[src/rtl/slv_guard_rst_pkg.sv]
// Shared types for the per-subordinate reset sequencer.
// Timeout/FAULT support is compiled in only with SLV_GUARD_RST_TIMEOUT_EN.
package slv_guard_rst_pkg;

  localparam int DefaultCntWidth = 8;

  typedef logic [DefaultCntWidth-1:0] rst_cnt_t;

  typedef enum logic [2:0] {
    ST_IDLE    = 3'd0,
    ST_ISOLATE = 3'd1,
    ST_ASSERT  = 3'd2,
    ST_HOLD    = 3'd3,
    ST_RELEASE = 3'd4,
    ST_FAULT   = 3'd5
  } rst_state_e;

  function automatic logic sub_rst_active(input rst_state_e s);
    return (s == ST_ASSERT) || (s == ST_HOLD) || (s == ST_FAULT);
  endfunction

endpackage

[src/rtl/slv_guard_rst_fsm.sv]
// Single-subordinate reset sequencer: isolate, reset, wait ack, hold, release.
// SLV_GUARD_RST_TIMEOUT_EN enables the ack timeout and the sticky FAULT state.
//
//   state   | meaning
//   IDLE    | waiting for a reset request
//   ISOLATE | subordinate fenced off, reset not yet driven
//   ASSERT  | reset driven, waiting for rst_stat_i to go high
//   HOLD    | reset held for the programmed time after ack
//   RELEASE | reset dropped, waiting for rst_stat_i to go low
//   FAULT   | ack timed out; fenced and in reset until cleared
module slv_guard_rst_fsm
  import slv_guard_rst_pkg::*;
#(
  parameter int CntWidth = DefaultCntWidth
) (
  input  logic                clk_i,
  input  logic                rst_i,
  input  logic                rst_req_i,
  input  logic                rst_stat_i,
  input  logic [CntWidth-1:0] iso_cycles_i,
  input  logic [CntWidth-1:0] hold_cycles_i,
  input  logic [CntWidth-1:0] timeout_i,
  input  logic                clr_i,
  output logic                isolate_o,
  output logic                sub_rst_o,
  output logic                busy_o,
  output logic                done_o,
  output logic                fault_o
);

  localparam logic [CntWidth-1:0] CntMax = '1;

  rst_state_e          r_state;
  rst_state_e          w_next;
  logic [CntWidth-1:0] r_cnt;
  logic [CntWidth-1:0] w_cnt_inc;
  logic [CntWidth-1:0] w_iso_eff;
  logic [CntWidth-1:0] w_hold_eff;
  logic                r_done;
  logic                w_tmo;

  assign w_cnt_inc  = (r_cnt == CntMax) ? r_cnt : r_cnt + CntWidth'(1);
  assign w_iso_eff  = (iso_cycles_i == '0) ? CntWidth'(1) : iso_cycles_i;
  assign w_hold_eff = (hold_cycles_i == '0) ? CntWidth'(1) : hold_cycles_i;

`ifdef SLV_GUARD_RST_TIMEOUT_EN
  // >= rather than == so a live decrease of timeout_i cannot strand the wait
  assign w_tmo = (r_cnt >= timeout_i);
`else
  logic w_unused;
  assign w_tmo    = 1'b0;
  assign w_unused = ^{timeout_i, clr_i};
`endif

  always_ff @(posedge clk_i) begin
    if (rst_i) begin
      r_state <= ST_IDLE;
      r_cnt   <= '0;
      r_done  <= 1'b0;
    end else begin
      r_state <= w_next;
      r_cnt   <= ((w_next != r_state) || (r_state == ST_IDLE)) ? '0 : w_cnt_inc;
      r_done  <= (r_state == ST_RELEASE) && (w_next == ST_IDLE);
    end
  end

  always_comb begin
    w_next = r_state;
    case (r_state)
      ST_IDLE:    if (rst_req_i) w_next = ST_ISOLATE;
      ST_ISOLATE: if (w_cnt_inc >= w_iso_eff) w_next = ST_ASSERT;
      ST_ASSERT: begin
        if (rst_stat_i)  w_next = ST_HOLD;
        else if (w_tmo)  w_next = ST_FAULT;
      end
      ST_HOLD:    if (w_cnt_inc >= w_hold_eff) w_next = ST_RELEASE;
      ST_RELEASE: begin
        if (!rst_stat_i) w_next = ST_IDLE;
        else if (w_tmo)  w_next = ST_FAULT;
      end
      ST_FAULT: begin
`ifdef SLV_GUARD_RST_TIMEOUT_EN
        if (clr_i) w_next = ST_IDLE;
`else
        w_next = ST_IDLE;
`endif
      end
      default:    w_next = ST_IDLE;
    endcase
  end

  always_comb begin
    isolate_o = (r_state != ST_IDLE);
    sub_rst_o = sub_rst_active(r_state);
    busy_o    = (r_state != ST_IDLE);
    done_o    = r_done;
    fault_o   = 1'b0;
`ifdef SLV_GUARD_RST_TIMEOUT_EN
    fault_o   = (r_state == ST_FAULT);
`endif
  end

endmodule

[src/rtl/slv_guard_rst_ctrl.sv]
// Per-subordinate reset sequencer array; one independent FSM per subordinate.
// Timeout/FAULT behaviour depends on SLV_GUARD_RST_TIMEOUT_EN.
module slv_guard_rst_ctrl
  import slv_guard_rst_pkg::*;
#(
  parameter int NumSub   = 1,
  parameter int CntWidth = DefaultCntWidth
) (
  input  logic                clk_i,
  input  logic                rst_i,
  input  logic [NumSub-1:0]   rst_req_i,
  input  logic [NumSub-1:0]   rst_stat_i,
  input  logic [CntWidth-1:0] iso_cycles_i,
  input  logic [CntWidth-1:0] hold_cycles_i,
  input  logic [CntWidth-1:0] timeout_i,
  input  logic [NumSub-1:0]   clr_i,
  output logic [NumSub-1:0]   isolate_o,
  output logic [NumSub-1:0]   sub_rst_o,
  output logic [NumSub-1:0]   busy_o,
  output logic [NumSub-1:0]   done_o,
  output logic [NumSub-1:0]   fault_o,
  output logic                irq_o
);

  for (genvar g = 0; g < NumSub; g++) begin : g_sub
    slv_guard_rst_fsm #(
      .CntWidth (CntWidth)
    ) u_fsm (
      .clk_i         (clk_i),
      .rst_i         (rst_i),
      .rst_req_i     (rst_req_i[g]),
      .rst_stat_i    (rst_stat_i[g]),
      .iso_cycles_i  (iso_cycles_i),
      .hold_cycles_i (hold_cycles_i),
      .timeout_i     (timeout_i),
      .clr_i         (clr_i[g]),
      .isolate_o     (isolate_o[g]),
      .sub_rst_o     (sub_rst_o[g]),
      .busy_o        (busy_o[g]),
      .done_o        (done_o[g]),
      .fault_o       (fault_o[g])
    );
  end

  assign irq_o = |fault_o;

endmodule
[config.mk]
export PLATFORM = asap7
export DESIGN_NAME = slv_guard_rst_ctrl
export DESIGN_NICKNAME = d
export VERILOG_FILES = /design/src/rtl/slv_guard_rst_pkg.sv /design/src/rtl/slv_guard_rst_fsm.sv /design/src/rtl/slv_guard_rst_ctrl.sv
export SDC_FILE = /design/constraint.sdc
export NUM_CORES = 1
export LEC_CHECK = 0
export ABC_AREA = 1
export ABC_CLOCK_PERIOD_IN_PS = 390
export BUFFER_PORTS_ARGS = -buffer_cell BUFx2_ASAP7_75t_R
export CAP_MARGIN = 20
export CORE_MARGIN = 3
export CORE_UTILIZATION = 40
export CORNER = TC
export DETAILED_ROUTE_END_ITERATION = 10
export GPL_TIMING_DRIVEN = 0
export PLACE_DENSITY_LB_ADDON = 0.2
export SYNTH_ARGS = -nofsm -noshare
export SYNTH_HDL_FRONTEND = slang
export SYNTH_SLANG_ARGS = --single-unit
[constraint.sdc]
# times in ps, capacitances in fF
create_clock -name clk_i -period 390 [get_ports clk_i]
set_input_delay 39 -clock clk_i [delete_from_list [all_inputs] [get_ports clk_i]]
set_output_delay 39 -clock clk_i [all_outputs]
set_load 0.5 [all_outputs]
---- After elaboration in Yosys (flattened, before gate mapping) ----
Index checks and enable logic that the tools add are counted.
operators by class
  $add $sub $neg .......................... 1
  magnitude comparators ................... 2
  equal/unequal tests ..................... 7
  mux-type cells .......................... 9
  reduce and logical (&&, ||, !) cells .... 10
operators with widths
  operator                                                         number
  8-bit 2-to-1 mux                                                 3
  8-bit >= comparator                                              2
  8-bit zero test                                                  2
  3-bit 2-to-1 mux                                                 5
  3-bit one-hot mux with 5 select lines                            1
  8-bit by 1-bit adder with 8-bit output, second input constant    1
  8-bit == test, second input constant                             1
  3-bit by 2-bit == test with 1-bit output, second input constant  2
  3-bit == test, second input constant                             2
  3-bit zero test                                                  2
  3-bit by 1-bit == test with 1-bit output, second input constant  1
  1-bit logical OR                                                 3
  3-bit != test                                                    1
  3-bit nonzero test                                               1
  2-bit OR reduction                                               1
  1-bit logical AND                                                1
word-level totals
  register bits ........................... 12
  output and inout bits ................... 6
  logic and storage cells ................. 32

---- Longest topological paths before layout ----
Gate-level depths: netlist (run 1).
  depth after elaboration ................. 8
  mapped depth ............................ 13

---- By module ----
Synthesis (run 1) repeated with hierarchy kept, for this count alone.
second synthesis, totals
  cell total of the unflattened synthesis .. 173
  area total of the unflattened synthesis .. 19.596 sq um
modules (own cells, without submodules)
  module              times used  cells each  area an instance (sq um)  sequential area each (sq um)
  slv_guard_rst_fsm   1           172         19.523                    3.499
  slv_guard_rst_ctrl  1           1           0.073                     0.000

---- Worst setup path after synthesis (run 1) ----
Ideal clock, no wire load.
  path kind ............................... register -> register
  start ................................... register g_sub[0].u_fsm.r_cnt[0]
  end ..................................... register g_sub[0].u_fsm.r_cnt[0]
  setup time .............................. 21.0 ps
  arrival time ............................ 340.1 ps
  slack ................................... 28.9 ps
  stages on the path, launching flop included .. 13
  path buffers ............................ 0
  cells stage by stage .................... DFFHQNx1 -> NOR2x2 -> NAND2x2 -> NOR2x2 -> NAND2x1 -> NAND2x2 -> XOR2x2 -> AOI21x1 -> AOI21x1 -> OAI21x1 -> OAI21x1 -> NOR3x2 -> NOR3x1
between the ends
  longest elaborated chain between the ends .. 8
RTL lines
  what                                                                     RTL line                                          source
  from (decl)                                                              slv_guard_rst_fsm.sv:35                           logic [CntWidth-1:0] r_cnt;
  from (signal assigned)                                                   slv_guard_rst_fsm.sv:62                           r_cnt <= ((w_next != r_state) || (r_state == ST_IDLE)) ? '0 : w_cnt_inc;
  8-bit by 1-bit adder with 8-bit output or 8-bit == test (tied branches)  slv_guard_rst_fsm.sv:42                           assign w_cnt_inc = (r_cnt == CntMax) ? r_cnt : r_cnt + CntWidth'(1);
  8-bit 2-to-1 mux (*)                                                     slv_guard_rst_fsm.sv:42
  8-bit >= comparator, on equally long branches                            slv_guard_rst_fsm.sv:76, slv_guard_rst_fsm.sv:71
  3-bit 2-to-1 mux, on equally long branches                               slv_guard_rst_fsm.sv:76, slv_guard_rst_fsm.sv:71
  3-bit one-hot mux with 5 select lines                                    slv_guard_rst_fsm.sv:69                           case (r_state)
  3-bit != test                                                            slv_guard_rst_fsm.sv:62
  1-bit logical OR                                                         slv_guard_rst_fsm.sv:62
  2-bit OR reduction (no line)                                             --
Mark *: on every way between the ends. The rest lies on a longest branch, timed or not.
A chain may end at the register's enable or synchronous reset.

---- Worst setup path after layout (run 1) ----
  start ................................... register g_sub[0].u_fsm.r_cnt[5]
  end ..................................... register g_sub[0].u_fsm.r_cnt[0]
Same word-level chain as after synthesis.

==> metrics.txt, run 1 <==
arrival time of data at the critical path endpoint 410 ps; sinks on the clock net 12; post-synthesis sequential element count 12; pin count of the biggest net entering global routing 9; IO Count 35; number of max-slew violations in the final report 0; total global routing track utilization 2.808%; minimum period implied by the final worst setup slack 372.2 ps; number of buffers between clock root and the deepest sink 2; area taken by flip-flops and latches 3.499 µm²; WL M2 approximately 130 µm; class of the tightest hold or removal check in -> reg; mean instance size in the synthesized netlist 0.1158 µm²; global-route congestion overflow total 0; 1st-pass router iterations 4; Period Utilization, post-route 95.45%; fraction of final layout cells with drive strength greater than 1 35.50%; R2R Path Start g_sub[0].u_fsm.r_cnt[5]$_SDFF_PP0_; root buffer cell BUFx2_ASAP7_75t_R; TritonCTS clock tree done; final-layout setup total negative slack 0 ps; status complete, no violations; unrepaired setup endpoints after global routing false; number of antenna diodes 0; standby leakage power 19.84 nW; Fillers 263; max-capacitance violation count 0; Crit Path Category reg -> reg; multi-input gate area in the final layout 14.22 µm²; clock latency on the worst-skew pair 42 ps; gate count of the mapped netlist approximately 170; share of the synthesized netlist area taken by xor and xnor gates 5.842%; total M4 wirelength after detailed routing approximately 46 µm; Inserted Clock Buffers 3; average detailed-routed wire length per instance 1.565 µm; total number of vias 1358; cell types with the largest area share after synthesis DFFHQNx1_ASAP7_75t_R, NOR2x1_ASAP7_75t_R, NOR3x1_ASAP7_75t_R; placeable core region 44.44 µm²; relative max-transition margin 78.11%; violation count after the first detailed-routing iteration 22; die height between 10 and 15 µm; Final Hold Viols 0; worst reg-to-reg path cell count 12; power per unit of standard cell area 3708 nW/µm²; Worst EP required 428 ps; via count of the first global-routing pass roughly 1400; DP Area 22.34 µm²; Worst Hold Launch rst_i; Post-DP HPWL 342.8 µm; Die Span X between 10 and 15 µm; setup slack, reg-to-reg 18 ps; area share of the largest cell type after synthesis 18.21%; Worst Path Max Fanout 8; WHS Endpoint g_sub[0].u_fsm.done_o$_SDFF_PP0_; layout net count 230; highest ir drop seen on vdd 0.9920 mV; area leader, netlist DFFHQNx1_ASAP7_75t_R; simple-gate share of the synthesized area 43.70%; H-tree depth 1; port bufs 23; Peak Freq 2686 MHz; crit end category register; number of instances on the worst hold path 2; Starting Density around 43%; DRT Wirelength 388 µm; post-synthesis sequential area ratio 18.21%; synth-to-layout area growth 21.63%; Antenna Nets Post-Route 0; dominant combinational cell family by area after synthesis simple AND/OR/NAND/NOR gates; final clock skew 3.589 ps; M3 Routed Length 182 µm; remaining design rule violation count 0; routed via count divided by cell count 5.476; total die area 167.2 µm²; finished layout cell area 23.37 µm²; number of setup violations in the final report 0; routability congestion estimate from global placement 0.4919; synthesized area 19.22 µm²; Yosys Warn Count 1; global-route wire length before repair 608 µm; fraction of the mapped netlist area in adder cells 0.6829%; compound-gate portion of the synthesized area ~23%; crit start category register; pin slew with the least headroom to its limit between 70 and 80 ps; capture instance of the worst register-to-register path g_sub[0].u_fsm.r_cnt[0]$_SDFF_PP0_; number of core rows 24; clock-pin slew of the registers on the worst-case setup and hold paths 26 ps; number of distinct standard cells referenced by the synthesized netlist 33
## how the worst max path moves through the flow
stage,from,end,slack [ps]
after CTS,g_sub[0].u_fsm.r_cnt[0]$_SDFF_PP0_,g_sub[0].u_fsm.r_cnt[0]$_SDFF_PP0_,2
after detailed placement,g_sub[0].u_fsm.r_cnt[0]$_SDFF_PP0_,g_sub[0].u_fsm.r_cnt[0]$_SDFF_PP0_,1
after global routing,g_sub[0].u_fsm.r_cnt[5]$_SDFF_PP0_,g_sub[0].u_fsm.r_cnt[0]$_SDFF_PP0_,3
after global placement,g_sub[0].u_fsm.r_cnt[0]$_SDFF_PP0_,g_sub[0].u_fsm.r_cnt[0]$_SDFF_PP0_,7
after floorplan,g_sub[0].u_fsm.r_cnt[0]$_SDFF_PP0_,g_sub[0].u_fsm.r_cnt[0]$_SDFF_PP0_,29
final,g_sub[0].u_fsm.r_cnt[5]$_SDFF_PP0_,g_sub[0].u_fsm.r_cnt[0]$_SDFF_PP0_,18
## routing by layer
metal / share of wire, % / track usage, % / vias to the layer above
M4: 12 / 1.459 / 17
M5: 7.7 / 1.775 / 0
M2: 33 / 5.047 / 684
M1: - / - / 601
M6: 0 / 0 / 0
M7: 0 / 0 / -
M3: 47 / 5.485 / 56
## state kept, by name (all words and copies together) (netlist names)
signal / cells
g_sub.u_fsm.r_cnt: 8
g_sub.u_fsm.done_o: 1
g_sub.u_fsm.r_state: 3
## cells in the mapped netlist
| cell type | number |
|---|---|
| NAND3x1_ASAP7_75t_R | 2 |
| BUFx3_ASAP7_75t_R | 1 |
| AO21x1_ASAP7_75t_R | 8 |
| AND4x1_ASAP7_75t_R | 2 |
| INVx1_ASAP7_75t_R | 27 |
| XNOR2x2_ASAP7_75t_R | 1 |
| DFFHQNx1_ASAP7_75t_R | 12 |
| INVx8_ASAP7_75t_R | 1 |
| NOR2x2_ASAP7_75t_R | 5 |
| NAND2x1_ASAP7_75t_R | 16 |
| OR4x1_ASAP7_75t_R | 1 |
| OR3x1_ASAP7_75t_R | 1 |
| AOI22x1_ASAP7_75t_R | 1 |
| MAJx2_ASAP7_75t_R | 1 |
| OR2x2_ASAP7_75t_R | 1 |
| TIELOx1_ASAP7_75t_R | 1 |
| OA21x2_ASAP7_75t_R | 3 |
| AND2x2_ASAP7_75t_R | 6 |
| NOR3x2_ASAP7_75t_R | 1 |
| NAND3x2_ASAP7_75t_R | 1 |
| OAI21x1_ASAP7_75t_R | 12 |
| AOI21x1_ASAP7_75t_R | 10 |
| AND4x2_ASAP7_75t_R | 1 |
| AND3x1_ASAP7_75t_R | 4 |
| NOR2x1_ASAP7_75t_R | 21 |
| NOR3x1_ASAP7_75t_R | 11 |
| OA22x2_ASAP7_75t_R | 1 |
| AO32x1_ASAP7_75t_R | 1 |
| AOI211x1_ASAP7_75t_R | 1 |
| BUFx2_ASAP7_75t_R | 3 |
| AO31x2_ASAP7_75t_R | 1 |
| XOR2x2_ASAP7_75t_R | 6 |
| NAND2x2_ASAP7_75t_R | 2 |
## layout by cell type, fill, tap and decap left out
cell type	n
OAI21x1_ASAP7_75t_R	12
INVx1_ASAP7_75t_R	27
AO32x1_ASAP7_75t_R	1
AND2x2_ASAP7_75t_R	6
AOI211x1_ASAP7_75t_R	1
XNOR2x2_ASAP7_75t_R	1
NOR2x1_ASAP7_75t_R	20
NOR2x2_ASAP7_75t_R	6
BUFx3_ASAP7_75t_R	7
BUFx4f_ASAP7_75t_R	1
BUFx2_ASAP7_75t_R	29
NAND2x2_ASAP7_75t_R	4
OA21x2_ASAP7_75t_R	3
AOI22x1_ASAP7_75t_R	1
NAND3x2_ASAP7_75t_R	1
NOR3x1_ASAP7_75t_R	11
OR3x1_ASAP7_75t_R	1
AND4x2_ASAP7_75t_R	1
AOI21x1_ASAP7_75t_R	10
AND3x1_ASAP7_75t_R	4
XOR2x2_ASAP7_75t_R	6
NOR3x2_ASAP7_75t_R	1
NAND2x1_ASAP7_75t_R	14
TIELOx1_ASAP7_75t_R	2
AO21x1_ASAP7_75t_R	8
MAJx2_ASAP7_75t_R	1
INVx8_ASAP7_75t_R	1
DFFHQNx1_ASAP7_75t_R	12
NAND3x1_ASAP7_75t_R	2
AO31x2_ASAP7_75t_R	1
OR4x1_ASAP7_75t_R	1
OR2x2_ASAP7_75t_R	1
OA22x2_ASAP7_75t_R	1
AND4x1_ASAP7_75t_R	2
## logic make-up (layout without fill, tap and decap cells)
family / after synthesis / count (layout)
DFF: 12 / 12
AOI/OAI and AO/OA: 38 / 38
adders and majority gates: 1 / 1
buffers and inverters: 32 / 65
other: 1 / 2
and+or+nand+nor: 75 / 75
xor gates and xnor gates: 7 / 7
## critical path: stages, from the launching register on
cell,delay (ps)
DFFHQNx1_ASAP7_75t_R,69
NOR2x2_ASAP7_75t_R,22
AND2x2_ASAP7_75t_R,34
INVx1_ASAP7_75t_R,20
NOR2x2_ASAP7_75t_R,25
NOR2x2_ASAP7_75t_R,27
NAND2x1_ASAP7_75t_R,19
AND3x1_ASAP7_75t_R,28
AOI21x1_ASAP7_75t_R,11
OAI21x1_ASAP7_75t_R,23
AOI21x1_ASAP7_75t_R,19
NAND3x2_ASAP7_75t_R,40
NOR3x1_ASAP7_75t_R,25
## stage by stage
step | instances | hold slack (ps) | worst slack [ps] | power (W) | utilization (%)
2_1_floorplan | 167 | 38.29 | 28.92 | 0.00005518 | -
3_3_place_gp | 238 | 57.43 | 7.061 | 0.00006172 | 50.26
3_5_place_dp | 238 | 57.86 | 0.9777 | 0.00006215 | 50.26
4_1_cts | 242 | 7.620 | 1.563 | 0.00008681 | 51.02
5_1_grt | 248 | 6.731 | 3.384 | 0.00008950 | 52.59
6_report | 248 | 7.979 | 17.76 | 0.00008667 | 52.59
## where the power goes
| group | total (W) | internal (W) | switching, W |
|---|---|---|---|
| clock network | 0.0000257 | 0.0000126 | 0.0000132 |
| logic | 0.0000239 | 0.0000100 | 0.0000138 |
| registers | 0.0000371 | 0.0000368 | 0.000000280 |
## repair_timing
action,CTS,global route
setup buffers,0,6
gates resized for setup,0,3
hold buffers,0,0
endpoints found under the setup margin,0,8
## cell type report
type	instances	share of cell area (%)
tie cells	2	0.3743
flip-flops and latches	12	14.97
well taps	48	5.989
repair buffers	29	9.420
clock buffers	4	1.435
multi-input cells	121	60.82
plain buffers	4	1.310
inverters	28	5.677
No activity file was read; power rests on OpenSTA's default activity.
==> inputs of run 2 (changes only) <==
--- a/config.mk
+++ b/config.mk
@@ -9,6 +9,8 @@
 export ABC_CLOCK_PERIOD_IN_PS = 390
 export BUFFER_PORTS_ARGS = -buffer_cell BUFx2_ASAP7_75t_R
 export CAP_MARGIN = 20
+export CELL_PAD_IN_SITES_DETAIL_PLACEMENT = 1
+export CELL_PAD_IN_SITES_GLOBAL_PLACEMENT = 1
 export CORE_MARGIN = 3
 export CORE_UTILIZATION = 40
 export CORNER = TC
==> metrics.txt, run 2 (synthesis results as in run 1) <==
TritonCTS clock tree done; minimum period implied by the final worst setup slack 375.4 ps (+3.149 ps); commonest cells after routing, fill and taps aside BUFx2_ASAP7_75t_R, INVx1_ASAP7_75t_R, NOR2x1_ASAP7_75t_R; Post-CTS Hold Buffers 0 (unchanged); peak per-stage delay on the critical path 74 ps (+5 ps); Crit Path Category reg -> reg; most flop-heavy register g_sub.u_fsm.r_cnt; worst reg-to-reg path cell count 12 (unchanged); standby leakage power 22.06 nW (+11%); capture instance of the worst register-to-register path g_sub[0].u_fsm.r_cnt[1]$_SDFF_PP0_; class of the tightest hold or removal check in -> reg; pin slew with the least headroom to its limit 66.53 ps (-3.526 ps); power per unit of standard cell area 3573 nW/µm² (-3.7%); sinks on the clock net 12 (unchanged); max-capacitance violation count 0 (unchanged); crit start category register; Worst Path Max Fanout 8 (unchanged); crit-path cells NOR2x2 -> AND2x2 -> INVx2 -> NOR2x2 -> NOR2x2 -> NAND2x1 -> AND3x1 -> AOI21x1 -> OAI21x1 -> AOI21x1 -> NAND3x2 -> NOR3x1; Worst Hold Launch rst_i; synth-to-layout area growth 27.17%; Period Utilization, post-route 96.25% (+0.81 points); die height 12.93 µm (unchanged); number of instances in the placed design 238 (unchanged); highest ir drop seen on vdd 0.8683 mV (-12%); clock latency on the worst-skew pair 42 ps (about the same); Antenna Nets Post-Route 0 (unchanged); via count of the first global-routing pass 1535 (+8.1%); global-route congestion overflow total 0 (unchanged); finished layout cell area 24.44 µm² (+4.6%); pin count of the biggest net entering global routing 9 (unchanged); final core utilization 54.99% (+2.4 points); final worst-path setup slack 14.61 ps (-3.149 ps); layout net count 239 (+3.9%); Peak Freq 2664 MHz (-0.84%); Inserted Clock Buffers 3 (unchanged); final clock skew 2.892 ps (-0.6970 ps); violation count after the first detailed-routing iteration 7 (-68%); Non-Filler Instances 257 (+3.6%); final-layout setup total negative slack 0 ps (unchanged); DRT Wirelength 462 µm (+19%); port bufs 23 (unchanged); placeable core region 44.44 µm² (unchanged); R2R Path Start g_sub[0].u_fsm.r_cnt[5]$_SDFF_PP0_; WHS Endpoint g_sub[0].u_fsm.done_o$_SDFF_PP0_; most common library cell in the layout ignoring fill and taps BUFx2_ASAP7_75t_R; 1st-pass router iterations 3 (-1); fraction of final layout cells with drive strength greater than 1 40.19% (+4.7 points); global-route wire length before repair 715 µm (+18%); H-tree depth 1 (unchanged); clock-pin slew of the registers on the worst-case setup and hold paths 26 ps (about the same); crit end category register; number of buffers between clock root and the deepest sink 2 (unchanged); status complete, no violations; number of max-slew violations in the final report 0 (unchanged); number of core rows 24 (unchanged); DP Area 22.34 µm² (unchanged); routability congestion estimate from global placement 0.4874 (-0.91%); routed via count divided by cell count 5.809 (+6.1%); number of instances on the worst hold path 2 (unchanged); max reg flops 8 (unchanged); arrival time of data at the critical path endpoint 412 ps (+2 ps); Worst EP required 426 ps (about the same); setup slack after placement -3.140 ps (-4.118 ps); Die Span X 12.93 µm (unchanged); number of antenna diodes 0 (unchanged); cell repeated most along the worst path NOR2x2_ASAP7_75t_R; total global routing track utilization 3.348% (+0.54 points); setup slack, reg-to-reg 15 ps (-3 ps); total number of vias 1493 (+9.9%); number of setup violations in the final report 0 (unchanged); Starting Density 43.24% (unchanged); remaining design rule violation count 0 (unchanged); relative max-transition margin 79.21% (+1.1 points); Final Hold Viols 0 (unchanged); Post-DP HPWL 397.1 µm (+16%); average detailed-routed wire length per instance 1.798 µm (+15%); total die area 167.2 µm² (unchanged); worst-path cell with the longest stage delay DFFHQNx1_ASAP7_75t_R; root buffer cell BUFx2_ASAP7_75t_R; IO Count 35 (unchanged)
[run 2: changes by cell type in the layout (fill, tap and decap cells not counted), sizes merged]
cell	previous run	this run
BUF	37	46
[run 2: worst max-delay path by stage]
stage | cells after the start | slack (ps) | startpoint | to
4_1_cts | 13 | 2 | g_sub[0].u_fsm.r_cnt[5]$_SDFF_PP0_ | g_sub[0].u_fsm.r_cnt[1]$_SDFF_PP0_
3_3_place_gp | 12 | 5 | g_sub[0].u_fsm.r_cnt[0]$_SDFF_PP0_ | g_sub[0].u_fsm.r_cnt[0]$_SDFF_PP0_
6_report | 12 | 15 | g_sub[0].u_fsm.r_cnt[5]$_SDFF_PP0_ | g_sub[0].u_fsm.r_cnt[1]$_SDFF_PP0_
5_1_grt | 12 | -2 | g_sub[0].u_fsm.r_cnt[5]$_SDFF_PP0_ | g_sub[0].u_fsm.r_cnt[6]$_SDFF_PP0_
3_5_place_dp | 12 | -3 | g_sub[0].u_fsm.r_cnt[0]$_SDFF_PP0_ | g_sub[0].u_fsm.r_cnt[1]$_SDFF_PP0_
2_1_floorplan | 12 | 29 | g_sub[0].u_fsm.r_cnt[0]$_SDFF_PP0_ | g_sub[0].u_fsm.r_cnt[0]$_SDFF_PP0_
[run 2: what timing repair did]
action | 4_1_cts | 5_1_grt
setup buffers | 2 | 13
endpoints found under the setup margin | 8 | 8
pin swaps | 1 | 9
resized for setup | 0 | 7
cloned | 0 | 0
[run 2: layout make-up]
type                    instances  area, µm²
inverters                      28      1.341
flip-flops and latches         12      3.514
fillers                       357      20.00
tie cells                       2    0.08748
clock buffers                   4     0.3353
repair buffers                 38      3.047
well taps                      48      1.400
multi-input cells             121      14.41
plain buffers                   4     0.3062
[run 2: metal layers]
| layer | track usage (%) | wire (µm) | part of all wire (%) | vias up |
|---|---|---|---|---|
| M1 | - | - | - | 618 |
| M2 | 6.079 | 155 | 34 | 800 |
| M3 | 6.756 | 227 | 49 | 54 |
| M7 | 0 | 0 | 0 | - |
| M4 | 1.363 | 44 | 9.5 | 19 |
| M6 | 0 | 0 | 0 | 0 |
| M5 | 2.140 | 34 | 7.4 | 2 |
[run 2: per-stage QoR]
step | hold WS [ps] | total power, W
after floorplan | 38.29 | 0.00005518
after CTS | 8.291 | 0.00008705
final | 8.126 | 0.00008731
after global routing | 7.352 | 0.00008990
after global placement | 57.89 | 0.00006185
after detailed placement | 58.28 | 0.00006253
[run 2: power by group]
| part | switching, W | internal [W] |
|---|---|---|
| sequential | 0.000000296 | 0.0000368 |
| clock | 0.0000135 | 0.0000126 |
| combinational | 0.0000142 | 0.00000999 |
| total | 0.0000280 | 0.0000593 |
[run 2: critical path, delay by kind of cell (launching register included)]
kind,cells,cell delay [ps]
compound gates,3,54
buf+inv,1,15
flops,1,74
simple gates,8,221
==> inputs of run 3 (changes only) <==
--- a/config.mk
+++ b/config.mk
@@ -17,6 +17,7 @@
 export DETAILED_ROUTE_END_ITERATION = 10
 export GPL_TIMING_DRIVEN = 0
 export PLACE_DENSITY_LB_ADDON = 0.2
+export SETUP_SLACK_MARGIN = 15.0
 export SYNTH_ARGS = -nofsm -noshare
 export SYNTH_HDL_FRONTEND = slang
 export SYNTH_SLANG_ARGS = --single-unit
==> metrics.txt, run 3 (synthesis results as in run 1) <==
Antenna Nets Post-Route 0 (unchanged); unrepaired setup endpoints after global routing true; Die Span X 12.93 µm (unchanged); violation count after the first detailed-routing iteration 14 (+7); CP bufs+invs 2 (+1); final worst-path setup slack 16.91 ps (+2.299 ps); class of the tightest hold or removal check in -> reg; Inserted Clock Buffers 3 (unchanged); most flop-heavy register g_sub.u_fsm.r_cnt; peak per-stage delay on the critical path 67 ps (-7 ps); Post-DP HPWL 397.1 µm (unchanged); Fillers 366 (+2.5%); setup slack, reg-to-reg 17 ps (+2 ps); Final Hold Viols 0 (unchanged); total global routing track utilization 3.522% (+0.17 points); number of max-slew violations in the final report 0 (unchanged); cell repeated most along the worst path NOR2x2_ASAP7_75t_R; via count of the first global-routing pass 1612 (+5.0%); total die area 167.2 µm² (unchanged); 1st-pass router iterations 3 (unchanged); TritonCTS clock tree done; final clock skew 3.023 ps (+0.1313 ps); most common library cell in the layout ignoring fill and taps BUFx2_ASAP7_75t_R; arrival time of data at the critical path endpoint 410 ps (about the same); placeable core region 44.44 µm² (unchanged); highest ir drop seen on vdd 0.7913 mV (-8.9%); standby leakage power 24.20 nW (+9.7%); Peak Freq 2680 MHz (+0.62%); worst-path cell with the longest stage delay DFFHQNx1_ASAP7_75t_R; DRT Wirelength 498 µm (+7.8%); Crit Path Category reg -> reg; global-route congestion overflow total 0 (unchanged); layout net count 249 (+4.2%); IO Count 35 (unchanged); total number of vias 1555 (+4.2%); crit start category register; minimum period implied by the final worst setup slack 373.1 ps (-2.299 ps); crit-path cells NOR2x2 -> AND2x2 -> INVx1 -> NOR2x2 -> NOR2x2 -> BUFx3 -> OA22x2 -> AOI21x1 -> AOI211x1 -> NOR3x2 -> NOR3x1; commonest cells after routing, fill and taps aside BUFx2_ASAP7_75t_R, INVx1_ASAP7_75t_R, BUFx3_ASAP7_75t_R; Worst EP required 427 ps (about the same); pin count of the biggest net entering global routing 9 (unchanged); pin slew with the least headroom to its limit 66.00 ps (-0.5301 ps); Non-Filler Instances 267 (+3.9%); max reg flops 8 (unchanged); fraction of final layout cells with drive strength greater than 1 42.47% (+2.3 points); remaining design rule violation count 0 (unchanged); synth-to-layout area growth 32.02%; routed via count divided by cell count 5.824 (+0.25%); M3 Routed Length 247 µm (+8.8%); total M4 wirelength after detailed routing 46 µm (+4.5%); WL M2 168 µm (+8.4%); root buffer cell BUFx2_ASAP7_75t_R; crit end category register; Worst Path Max Fanout 8 (unchanged); clock-pin slew of the registers on the worst-case setup and hold paths 26 ps (about the same); port bufs 23 (unchanged); clock latency on the worst-skew pair 43 ps (about the same); status complete, no violations; sinks on the clock net 12 (unchanged); number of instances in the placed design 238 (unchanged); H-tree depth 1 (unchanged); max-capacitance violation count 0 (unchanged); power per unit of standard cell area 3522 nW/µm² (-1.4%); number of setup violations in the final report 0 (unchanged); number of core rows 24 (unchanged); number of buffers between clock root and the deepest sink 2 (unchanged); setup slack after placement -3.140 ps (unchanged); die height 12.93 µm (unchanged); Post-CTS Hold Buffers 0 (unchanged); largest delay contributor family on the critical path simple AND/OR/NAND/NOR gates; number of antenna diodes 0 (unchanged); Starting Density 43.24% (unchanged); Period Utilization, post-route 95.66% (-0.59 points); average detailed-routed wire length per instance 1.865 µm (+3.8%); relative max-transition margin 79.37% (+0.17 points); global-route wire length before repair 754 µm (+5.5%); routability congestion estimate from global placement 0.4874 (unchanged)
-- run 3: cell types whose count changed in the layout (fill, tap and decap cells not counted) --
cell,before,now
BUFx6f_ASAP7_75t_R,1,3
NOR2x1_ASAP7_75t_R,19,20
BUFx3_ASAP7_75t_R,15,23
NOR2x2_ASAP7_75t_R,7,6
-- run 3: layer usage --
layer	vias up	share of wire (%)	track usage, %
M3	57	50	7.192
M2	836	34	6.429
M6	0	0	0
M5	2	7.0	2.140
M7	-	0	0
M4	22	9.2	1.387
M1	638	-	-
-- run 3: stage by stage --
| step | setup TNS (ps) | total power, W | cell area [µm²] | hold slack [ps] | util [%] |
|---|---|---|---|---|---|
| floorplan | 0 | 0.00005518 | 19.26 | 38.29 | - |
| global placement | 0 | 0.00006185 | 22.34 | 57.89 | 50.26 |
| detailed placement | -15.47 | 0.00006253 | 22.34 | 58.28 | 50.26 |
| CTS | 0 | 0.00008763 | 24.17 | 8.291 | 54.40 |
| global route | 0 | 0.00009228 | 25.37 | 5.729 | 57.09 |
| finish | 0 | 0.00008935 | 25.37 | 7.194 | 57.09 |
-- run 3: area by class of cell --
type | count | area, µm² | area share, %
buffer | 4 | 0.3062 | 1.207
clock buffer | 4 | 0.3353 | 1.322
inverter | 28 | 1.341 | 5.287
multi-input combinational | 121 | 14.35 | 56.55
sequential | 12 | 3.514 | 13.85
tap | 48 | 1.400 | 5.517
tie | 2 | 0.08748 | 0.3448
timing repair buffer | 48 | 4.039 | 15.92
-- run 3: power breakdown --
part           switching [W]  internal, W  leakage, nW
clock              0.0000138    0.0000126        0.341
sequential       0.000000289    0.0000368         2.69
combinational      0.0000146    0.0000113         21.2
-- run 3: what timing repair did --
item	in CTS	in global routing
gates resized for setup	6	0
setup buffers	12	13
setup endpoints to repair	8	8
pin swaps	11	15
-- run 3: final timing paths --
kind,to,depth (start not counted),from
max,g_sub[0].u_fsm.r_cnt[1]$_SDFF_PP0_,11,g_sub[0].u_fsm.r_cnt[5]$_SDFF_PP0_
min,g_sub[0].u_fsm.done_o$_SDFF_PP0_,2,rst_i
max reg2reg,g_sub[0].u_fsm.r_cnt[1]$_SDFF_PP0_,11,g_sub[0].u_fsm.r_cnt[5]$_SDFF_PP0_
min reg2reg,g_sub[0].u_fsm.done_o$_SDFF_PP0_,2,g_sub[0].u_fsm.r_state[2]$_SDFF_PP0_
